--- src/rtl/uart_rx_if.sv ---
// rtl/uart_rx_if.sv - byte-side output bundle of the serial receiver
interface uart_rx_if;
  logic [7:0] rx_data;
  logic       rx_valid;
  logic       rx_busy;
  logic       frame_err;

  modport master (output rx_data, rx_valid, rx_busy, frame_err);
  modport slave  (input  rx_data, rx_valid, rx_busy, frame_err);
endinterface

--- src/rtl/uart_rx.sv ---
// rtl/uart_rx.sv - 8N1 serial receiver with mid-bit sampling
// Frames are timed from the synchronised start edge; a low stop bit parks the FSM until the line idles.
module uart_rx #(
  parameter int unsigned CLK_FREQ  = 50_000_000,
  parameter int unsigned BAUD_RATE = 115200
) (
  input  logic     clk,
  input  logic     rst_,
  input  logic     rx_serial,
  uart_rx_if.master rx_if
);
  localparam int unsigned DIVISOR = CLK_FREQ / BAUD_RATE;
  localparam int unsigned HALF    = DIVISOR / 2;
  localparam int unsigned CW      = $clog2(DIVISOR);

  localparam logic [CW-1:0] HALF_M1 = CW'(HALF - 1);
  localparam logic [CW-1:0] DIV_M1  = CW'(DIVISOR - 1);
  localparam logic [CW-1:0] CNT_ONE = CW'(1);

  if (DIVISOR < 4) begin : g_div_chk
    $error("uart_rx: CLK_FREQ/BAUD_RATE must be at least 4");
  end

  typedef enum logic [2:0] {
    S_IDLE,
    S_START,
    S_DATA,
    S_STOP,
    S_BREAK
  } state_t;

  state_t        state_q, state_d;
  logic          sync1_q, sync2_q;
  logic [CW-1:0] cnt_q, cnt_d;
  logic [2:0]    idx_q, idx_d;
  logic [7:0]    shift_q, shift_d;
  logic [7:0]    data_q, data_d;
  logic          valid_q, valid_d;
  logic          ferr_q, ferr_d;
  logic          busy_q, busy_d;
  logic          rx_s;

  assign rx_s = sync2_q;

  always_ff @(posedge clk or negedge rst_) begin
    if (!rst_) begin
      sync1_q <= 1'b1;
      sync2_q <= 1'b1;
      state_q <= S_IDLE;
      cnt_q   <= '0;
      idx_q   <= '0;
      shift_q <= '0;
      data_q  <= '0;
      valid_q <= 1'b0;
      ferr_q  <= 1'b0;
      busy_q  <= 1'b0;
    end else begin
      sync1_q <= rx_serial;
      sync2_q <= sync1_q;
      state_q <= state_d;
      cnt_q   <= cnt_d;
      idx_q   <= idx_d;
      shift_q <= shift_d;
      data_q  <= data_d;
      valid_q <= valid_d;
      ferr_q  <= ferr_d;
      busy_q  <= busy_d;
    end
  end

  always_comb begin
    state_d = state_q;
    cnt_d   = cnt_q;
    idx_d   = idx_q;
    shift_d = shift_q;
    data_d  = data_q;
    valid_d = 1'b0;
    ferr_d  = 1'b0;
    unique case (state_q)
      S_IDLE: begin
        if (!rx_s) begin
          cnt_d   = HALF_M1;
          state_d = S_START;
        end
      end
      S_START: begin
        if (cnt_q != '0) begin
          cnt_d = cnt_q - CNT_ONE;
        end else if (rx_s) begin
          state_d = S_IDLE;
        end else begin
          cnt_d   = DIV_M1;
          idx_d   = '0;
          state_d = S_DATA;
        end
      end
      S_DATA: begin
        if (cnt_q != '0) begin
          cnt_d = cnt_q - CNT_ONE;
        end else begin
          shift_d[idx_q] = rx_s;
          cnt_d          = DIV_M1;
          idx_d          = idx_q + 3'd1;
          if (idx_q == 3'd7) state_d = S_STOP;
        end
      end
      S_STOP: begin
        if (cnt_q != '0) begin
          cnt_d = cnt_q - CNT_ONE;
        end else if (rx_s) begin
          data_d  = shift_q;
          valid_d = 1'b1;
          state_d = S_IDLE;
        end else begin
          ferr_d  = 1'b1;
          state_d = S_BREAK;
        end
      end
      S_BREAK: begin
        // Held here so a stuck-low line cannot masquerade as a new start bit.
        if (rx_s) state_d = S_IDLE;
      end
      default: state_d = S_IDLE;
    endcase
    busy_d = (state_d != S_IDLE);
  end

  assign rx_if.rx_data   = data_q;
  assign rx_if.rx_valid  = valid_q;
  assign rx_if.rx_busy   = busy_q;
  assign rx_if.frame_err = ferr_q;
endmodule

--- src/flat_wrapper.sv ---
// flat-port wrapper written by rule: the top's interface ports become plain ports
module uart_rx_flat 
#(
  parameter int unsigned CLK_FREQ  = 50_000_000,
  parameter int unsigned BAUD_RATE = 115200
)
  (clk, rst_, rx_serial, rx_if_rx_data, rx_if_rx_valid, rx_if_rx_busy, rx_if_frame_err);
  uart_rx_if rx_if_i ();
  input  logic clk;
  input  logic rst_;
  input  logic rx_serial;
  output wire logic [$bits(rx_if_i.rx_data)-1:0] rx_if_rx_data;
  output wire logic [$bits(rx_if_i.rx_valid)-1:0] rx_if_rx_valid;
  output wire logic [$bits(rx_if_i.rx_busy)-1:0] rx_if_rx_busy;
  output wire logic [$bits(rx_if_i.frame_err)-1:0] rx_if_frame_err;
  assign rx_if_rx_data = rx_if_i.rx_data;
  assign rx_if_rx_valid = rx_if_i.rx_valid;
  assign rx_if_rx_busy = rx_if_i.rx_busy;
  assign rx_if_frame_err = rx_if_i.frame_err;
  uart_rx #(.CLK_FREQ(CLK_FREQ), .BAUD_RATE(BAUD_RATE)) u_core (.clk(clk), .rst_(rst_), .rx_serial(rx_serial), .rx_if(rx_if_i));
endmodule
--- config.mk ---
export PLATFORM = asap7
export DESIGN_NAME = uart_rx_flat
export DESIGN_NICKNAME = d
export VERILOG_FILES = /design/src/rtl/uart_rx_if.sv /design/src/rtl/uart_rx.sv /design/src/flat_wrapper.sv
export SDC_FILE = /design/constraint.sdc
export NUM_CORES = 1
export LEC_CHECK = 0
export BUFFER_PORTS_ARGS = -buffer_cell BUFx2_ASAP7_75t_R
export CAP_MARGIN = 30
export CORE_MARGIN = 1
export CORE_UTILIZATION = 50
export CORNER = WC
export CTS_CLUSTER_DIAMETER = 30
export DETAILED_ROUTE_END_ITERATION = 16
export PLACE_DENSITY = 0.69
export SKIP_LAST_GASP = 1
export SLEW_MARGIN = 10
export SYNTH_ARGS = -nofsm -noshare
export SYNTH_HDL_FRONTEND = slang
export SYNTH_SLANG_ARGS = --single-unit
--- constraint.sdc ---
# times in ps, capacitances in fF
create_clock -name clk -period 670 [get_ports clk]
set_input_delay 134 -clock clk [delete_from_list [all_inputs] [get_ports clk]]
set_output_delay 134 -clock clk [all_outputs]
set_load 5 [all_outputs]
* Yosys cells after proc, flatten, opt, wreduce, memory -nomap -nowiden
Index checks and enable logic that the tools add are counted.
** Word-level totals
- Bits in registers :: 36
- Output and inout port bits :: 11
- Logic and storage cells :: 64
** Operators by class
- Add/subtract/negate cells :: 2
- $lt $le $gt $ge :: 2
- Equal/unequal tests :: 11
- Mux-type cells :: 28
- Bitwise operators :: 1
- Reductions and logical operators :: 10
** Operator list (number)
- $mux W9 :: 5
- $pmux W9 S4 :: 1
- $mux W3 :: 10
- $pmux W3 S5 :: 1
- $reduce_bool A9 Y1 :: 1
- $sub A9 B1 Y9 const B :: 1
- $bwmux W8 :: 1
- $ne A2 B2 Y1 const B :: 4
- $reduce_and A4 Y1 :: 2
- $mux W1 :: 7
- $eq A3 B2 Y1 const B :: 2
- $eq A3 B3 Y1 const B :: 2
- $pmux W3 S2 :: 1
- $lt A3 B4 Y1 const B :: 1
- $reduce_bool A4 Y1 :: 1
- $add A3 B1 Y3 const B :: 1
- $demux W1 S3 :: 1
- $eq A3 B1 Y1 const B :: 1
- $ge A3 B1 Y1 const B :: 1
- $logic_not A3 Y1 :: 1
- $ne A3 B3 Y1 const B :: 1
- $reduce_and A3 Y1 :: 1
- $reduce_bool A3 Y1 :: 1
- $mux W2 :: 1
- other kinds (5) :: 5

* Depth between registers and ports, before layout
Gate-level depths: netlist of run 1.
- Depth after elaboration :: 5
- Gate-level depth with buffers :: 6
- Mapped depth without buffers :: 4

* Worst setup path after synthesis of run 1
Ideal clock, no wire load.
- Path type :: register to register
- Start :: register u_core.cnt_q[3]
- End :: register u_core.cnt_q[2]
- Data arrival time :: 346.7 ps
- Required time :: 635.5 ps
- Slack :: 288.8 ps
- Stages on the path, launching flop included :: 6
- Buffers on the path :: 1
- Clock period less this slack :: 381.2 ps
- Cell sequence :: DFFASRHQNx1 > AND5x2 > AND3x4 > BUFx6f > AO21x1 > AO211x2
** On the way
- Cells in the longest elaborated chain, start to end :: 3
- Elaborated cells on any way between the ends :: 7
** Ends and longest elaborated chain
- start: declaration :: RTL line uart_rx.sv:34 : logic [CW-1:0] cnt_q, cnt_d;
- start signal: assignment :: RTL line uart_rx.sv:61 : cnt_q <= cnt_d;
- $reduce_bool A9 Y1 (*) :: RTL line uart_rx.sv:87, uart_rx.sv:98, uart_rx.sv:108
- $ne A3 B3 Y1 (no source line), or another cell as far along
- $reduce_and A4 Y1 (no source line) or $pmux W9 S4 (tied branches)
Every way passes the cells marked *; elsewhere a longest branch is shown, timed or not.
A chain may end at the register's enable or synchronous reset.

* Worst setup path after layout of run 1
- Start :: register u_core.state_q[2]
- End :: register u_core.data_q[5] (netlist: u_core.rx_if.rx_data[5])
** On the way
- Cells in the longest elaborated chain, start to end :: 2
** Ends and longest elaborated chain
- start: declaration :: RTL line uart_rx.sv:32 : state_t state_q, state_d;
- start signal: assignment :: RTL line uart_rx.sv:60 : state_q <= state_d;
- $eq A3 B2 Y1 :: RTL line uart_rx.sv:79 : unique case (state_q)
- $reduce_and A3 Y1 (no source line)
- end signal: assignment :: RTL line uart_rx.sv:64 : data_q <= data_d;
- end: declaration :: RTL line uart_rx.sv:37 : logic [7:0] data_q, data_d;
Every way passes these cells.

==> flow_metrics.env, run 1 <==
export IMPL_ctsHoldBuffers=0
export IMPL_intPower_mw=0.0425
export IMPL_syn_area_um2=29.9
export IMPL_yosysTopAreaCell="DFFASRHQNx1"
export IMPL_place_area_um2=32.9
export IMPL_final_area_um2=33.6
export IMPL_drt_initial_drc_count=54
export IMPL_grt_pass1_wl_um=815
export IMPL_layout_common_cells="36 x DFFASRHQNx1, 36 x TIEHIx1, 25 x INVx1, 21 x BUFx2, 15 x AOI21x1"
export IMPL_wire_per_inst_um=1.65
export IMPL_status="complete, no violations"
export IMPL_finalClockSkew_ps=7.89
export IMPL_cts_sinks=36
export IMPL_drv_cap=0
export IMPL_synthArstFlopShare=1.00
export IMPL_numCtsBuffers=5
export IMPL_p_comb_frac=0.053
export IMPL_synth_main_ff_cell="DFFASRHQNx1"
export IMPL_vias_per_cell=6.78
export IMPL_ir_worst_vdd_mv=0.572
export IMPL_crit_required_ps=716
export IMPL_wl_m4_um=34
export IMPL_netSwitchingFraction=0.299
export IMPL_cts_clk_slew_worst_paths_ps=50
export IMPL_antenna_cells=0
export IMPL_core_rowCount=28
export IMPL_endpoint_kind="flip-flop"
export IMPL_period_needed_ps=451
export IMPL_final_max_slew_violation_count=0
export IMPL_yosys_cell_types_count=33
export IMPL_layout_drive_gt1_share=0.244
export IMPL_rsz0062_at_grt="no"
export IMPL_seq_power_share=0.496
export IMPL_syn_mean_instance_area_um2=0.151
export IMPL_core_um2=58.0
export IMPL_num_fill_cells=329
export IMPL_ioPinCount=14
export IMPL_dieArea_um2=94.6
export IMPL_remaining_drc_errors=0
export IMPL_vias=2019
export IMPL_critPathLaunchType="flip-flop"
export IMPL_crit_type="reg -> reg"
export IMPL_cts_tree="done"
export IMPL_cts_setup_buffers=0
export IMPL_grt_max_degree=27
export IMPL_ctsResizeCount=0
export IMPL_fp_dieH_um=9.73
export IMPL_netlist_instances=198
export IMPL_p_sw_mw=0.0183
export IMPL_power_share_clock=0.451
export IMPL_grt_overflow_total=0
export IMPL_hpwl_um=349
export IMPL_leakagePower_nw=363
export IMPL_clockRootBuffer="BUFx2"
export IMPL_chipWidth_um=9.73
export IMPL_cts_htree_levels=2
export IMPL_relSlewSlack=0.500
export IMPL_hold_path_class="in -> reg"
export IMPL_period_share=0.673
export IMPL_clk_latency_ps=77
export IMPL_hold_violations=0
export IMPL_crit_fanout=11
export IMPL_fin_nets=244
export IMPL_wirelength_um=491
export IMPL_firstDrtPassIters=3
export IMPL_clockBufferDepth=2
export IMPL_worstPathArrival_ps=497
export IMPL_yosys_warnings=1
export IMPL_area_growth_synth_to_final_pct=12.5
export IMPL_yosysSeqAreaShare=0.457
export IMPL_setup_violations=0
export IMPL_ys_top_cells_by_area="DFFASRHQNx1 46%, AOI21x1 5.9%, OA21x2 4.8%"
export IMPL_powerDensity_mw_per_mm2=1820
export IMPL_timing_setup_tns_ps=0
export IMPL_yosys_area_top_type_share=0.457
export IMPL_port_buffers=13
export IMPL_total_power_mw=0.0612
export IMPL_max_freq_mhz=2220
export IMPL_grt_usage=0.0649
export IMPL_wl_m3_um=238
export IMPL_ys_seq_elements=36
export IMPL_initial_utilization=0.515
export IMPL_detail_route_antenna_nets=0
export IMPL_finalWeightedCongestion=0.560
export IMPL_m2_length_um=209
export IMPL_tightest_slew_ps=160
export IMPL_grt_pass1_vias=1743
[worst paths after layout]
check | from | cells after the start | slack, ps | to
setup / recovery | u_core.state_q[2]$_DFF_PN0_ | 4 | 219 | u_core.rx_if.rx_data[5]$_DFFE_PN0P_
hold / removal | rx_serial | 1 | 48 | u_core.sync1_q$_DFF_PN1_
setup reg to reg | u_core.state_q[2]$_DFF_PN0_ | 4 | 219 | u_core.rx_if.rx_data[5]$_DFFE_PN0P_
hold reg to reg | u_core.sync1_q$_DFF_PN1_ | 1 | 69 | u_core.rx_s$_DFF_PN1_
max in group asynchronous | rst_ | 2 | 472 | u_core.shift_q[4]$_DFFE_PN0P_
min in group asynchronous | rst_ | 1 | 56 | u_core.cnt_q[2]$_DFFE_PN0P_
[layout make-up]
type	instances	area, um2	area share
Inverter	25	1.09	0.0326
Clock buffer	8	0.685	0.0204
Tie cell	36	1.57	0.0469
Tap cell	56	1.63	0.0486
Multi-Input combinational cell	123	13.9	0.415
Sequential cell	36	13.6	0.406
Timing Repair Buffer	14	1.02	0.0304
[power groups by stage]
stage	clock [mW]	combinational, mW	sequential (mW)
2_1_floorplan	0	0.00215	0.0312
3_5_place_dp	0	0.00323	0.0314
6_report	0.0276	0.00324	0.0304
4_1_cts	0.0281	0.00323	0.0304
5_1_grt	0.0294	0.00351	0.0304
3_3_place_gp	0	0.00324	0.0314
[state kept, by name, indices dropped and copies added (netlist names)]
register / flops
u_core.cnt_q: 9
u_core.idx_q: 3
u_core.rx_if.frame_err: 1
u_core.rx_if.rx_busy: 1
u_core.rx_if.rx_data: 8
u_core.rx_if.rx_valid: 1
u_core.rx_s: 1
u_core.shift_q: 8
u_core.state_q: 3
u_core.sync1_q: 1
[critical path, stage by stage (launching register included)]
cell and delay, ps:
DFFASRHQNx1 146, INVx1 79, OR4x1 94, NOR2x2 67, AOI21x1 28
[synthesized netlist by cell type (7+ instances only)]
cell	instances
AOI21x1	15
BUFx2	7
OR4x1	7
DFFASRHQNx1	36
NAND2x1	8
AND3x1	10
AND5x1	7
AND2x2	7
OA21x2	14
INVx1	25
[layer usage]
metal  up-vias  track usage  share of wire
M3          95        0.119           0.48
M2        1142        0.162           0.43
M7           -            0              0
M4          13       0.0186          0.069
M6           0            0              0
M1         769            -              -
M5           0       0.0176          0.018
[cells by family after synthesis]
| family | Yosys count | synth area share |
|---|---|---|
| compound gates | 61 | 0.246 |
| flops | 36 | 0.457 |
| other cells | 1 | 0.00146 |
| simple gates | 62 | 0.220 |
| buf+inv | 38 | 0.0752 |
[metrics by stage]
stage	utilization	setup WS, ps	std cells	hold WS [ps]
floorplan	-	289	233	67.2
global placement	0.567	235	290	69.6
detailed placement	0.567	231	290	71.3
CTS	0.579	221	298	47.3
global route	0.579	198	298	42.5
finish	0.579	219	298	48.1
(Power assumes the default switching activity.)
==> run 2, diff against run 1 <==
==> constraint.sdc (replaced) <==
# times in ps, capacitances in fF
create_clock -name clk -period 445 [get_ports clk]
set_input_delay 89 -clock clk [delete_from_list [all_inputs] [get_ports clk]]
set_output_delay 89 -clock clk [all_outputs]
set_load 5 [all_outputs]
==> flow_metrics.env, run 2 (synthesized netlist as in run 1, its figures left out) <==
export IMPL_largest_reg_flops=9
export IMPL_multi_input_area_um2=13.9
export IMPL_grt_pass1_vias=1870
export IMPL_fin_nets=259
export IMPL_crit_fanout=22
export IMPL_setup_violations=0
export IMPL_worstPathCellList="AND5x2 > NAND3x2 > OA21x2 > AO22x1"
export IMPL_drv_cap=0
export IMPL_final_max_slew_violation_count=0
export IMPL_netSwitchingFraction=0.295
export IMPL_intPower_mw=0.0667
export IMPL_area_growth_synth_to_final_pct=16.3
export IMPL_power_share_clock=0.469
export IMPL_r2r_slack_ps=42
export IMPL_hold_violations=0
export IMPL_finalClockSkew_ps=7.24
export IMPL_grt_usage=0.0668
export IMPL_hold_path_class="in -> reg"
export IMPL_grt_overflow_total=0
export IMPL_initial_utilization=0.515
export IMPL_regMostFlops="u_core.cnt_q"
export IMPL_critPathLaunchType="flip-flop"
export IMPL_tightest_slew_ps=213
export IMPL_remaining_drc_errors=0
export IMPL_seq_power_share=0.478
export IMPL_status="complete, no violations"
export IMPL_numCtsBuffers=5
export IMPL_layout_drive_gt1_share=0.285
export IMPL_min_path_cells=1
export IMPL_rr_endpoint="u_core.cnt_q[5]$_DFFE_PN0P_"
export IMPL_ir_worst_vdd_mv=0.867
export IMPL_endpoint_kind="flip-flop"
export IMPL_min_from="rx_serial"
export IMPL_cts_sinks=36
export IMPL_cts_setup_buffers=0
export IMPL_period_needed_ps=403
export IMPL_cts_htree_levels=2
export IMPL_placedCellCount=305
export IMPL_relSlewSlack=0.334
export IMPL_grt_pass1_wl_um=852
export IMPL_maxUsedRoutingLayer="M5"
export IMPL_drt_initial_drc_count=81
export IMPL_cts_tree="done"
export IMPL_antenna_cells=0
export IMPL_wl_m3_um=234
export IMPL_ctsResizeCount=0
export IMPL_rsz0062_at_grt="no"
export IMPL_ioPinCount=14
export IMPL_leakagePower_nw=391
export IMPL_regToRegStartpoint="u_core.cnt_q[2]$_DFFE_PN0P_"
export IMPL_ctsHoldBuffers=0
export IMPL_clockBufferDepth=2
export IMPL_vias_per_cell=6.56
export IMPL_vias=2048
export IMPL_timing_setup_tns_ps=0
export IMPL_wire_per_inst_um=1.59
export IMPL_stdcell_count=312
export IMPL_powerDensity_mw_per_mm2=2740
export IMPL_cp_slowest_cell="DFFASRHQNx1"
export IMPL_dieArea_um2=94.6
export IMPL_clockRootBuffer="BUFx2"
export IMPL_cpPeakStageDelay_ps=112
export IMPL_m2_length_um=210
export IMPL_port_buffers=13
export IMPL_max_freq_mhz=2480
export IMPL_crit_type="reg -> reg"
export IMPL_firstDrtPassIters=3
export IMPL_reg2reg_depth=4
export IMPL_cts_clk_slew_worst_paths_ps=49
export IMPL_crit_required_ps=497
export IMPL_worstPathArrival_ps=455
export IMPL_hpwl_um=370
export IMPL_grt_max_degree=33
export IMPL_ff_latch_area_um2=13.6
export IMPL_layout_common_cells="36 x DFFASRHQNx1, 36 x TIEHIx1, 33 x BUFx2, 25 x INVx1, 15 x AOI21x1"
export IMPL_core_rowCount=28
export IMPL_finalWeightedCongestion=0.556
export IMPL_fp_dieH_um=9.73
export IMPL_period_share=0.906
export IMPL_wl_m4_um=42
export IMPL_hold_end="u_core.sync1_q$_DFF_PN1_"
export IMPL_p_comb_frac=0.053
export IMPL_wirelength_um=496
export IMPL_clk_latency_ps=77
export IMPL_chipWidth_um=9.73
export IMPL_num_fill_cells=316
export IMPL_p_sw_mw=0.0280
export IMPL_detail_route_antenna_nets=0
export IMPL_core_um2=58.0
==> run 2: cell count changes in the layout (fill, tap and decap cells not counted) <==
cell | before | now
BUFx8 | 1 | 2
BUFx3 | 0 | 1
BUFx2 | 21 | 33
==> run 2: power by group through the flow <==
stage	Combinational (mW)	Sequential, mW	Clock, mW
after floorplan	0.00310	0.0469	0
after global placement	0.00495	0.0470	0
after detailed placement	0.00497	0.0470	0
after CTS	0.00497	0.0455	0.0451
after global routing	0.00547	0.0455	0.0469
final	0.00504	0.0455	0.0446
==> run 2: layer usage <==
layer	vias up	track usage
M2	1133	0.165
M1	797	-
M6	0	0
M4	13	0.0194
M3	105	0.125
M5	0	0.0167
M7	-	0
==> run 2: area by class of cell <==
class | count | share of cell area
multi-input cells | 123 | 0.401
flip-flops and latches | 36 | 0.393
repair buffers | 29 | 0.0613
well taps | 56 | 0.0470
tie cells | 36 | 0.0454
inverters | 25 | 0.0315
clock buffers | 7 | 0.0206
==> run 2: how the worst max path moves through the flow <==
stage / startpoint / to / cells after the start
6_report: u_core.cnt_q[2]$_DFFE_PN0P_ / u_core.cnt_q[5]$_DFFE_PN0P_ / 4
3_3_place_gp: u_core.cnt_q[3]$_DFFE_PN0P_ / u_core.cnt_q[5]$_DFFE_PN0P_ / 4
3_5_place_dp: u_core.cnt_q[2]$_DFFE_PN0P_ / u_core.cnt_q[5]$_DFFE_PN0P_ / 4
2_1_floorplan: u_core.cnt_q[3]$_DFFE_PN0P_ / u_core.cnt_q[2]$_DFFE_PN0P_ / 5
5_1_grt: u_core.state_q[0]$_DFF_PN0_ / u_core.shift_q[2]$_DFFE_PN0P_ / 4
4_1_cts: u_core.cnt_q[2]$_DFFE_PN0P_ / u_core.cnt_q[5]$_DFFE_PN0P_ / 4
==> run 2: critical path: cells and delay by family, from the launching register on <==
family / cells / cell delay (ps)
AO/OA/AOI/OAI: 2 / 119
flip-flops: 1 / 112
AND/OR/NAND/NOR: 2 / 144
==> run 2: metrics by stage <==
step / hold WS, ps / cell area, um2 / setup slack [ps] / total power, mW / util
after global placement: 68.8 / 34.0 / 50.7 / 0.0519 / 0.587
after detailed placement: 69.7 / 34.0 / 48.1 / 0.0520 / 0.587
after floorplan: 46.2 / 31.4 / 63.8 / 0.0500 / -
after CTS: 3.79 / 34.7 / 42.4 / 0.0956 / 0.599
final: 4.74 / 34.7 / 41.7 / 0.0951 / 0.599
after global routing: 0.0360 / 34.7 / 27.6 / 0.0978 / 0.599
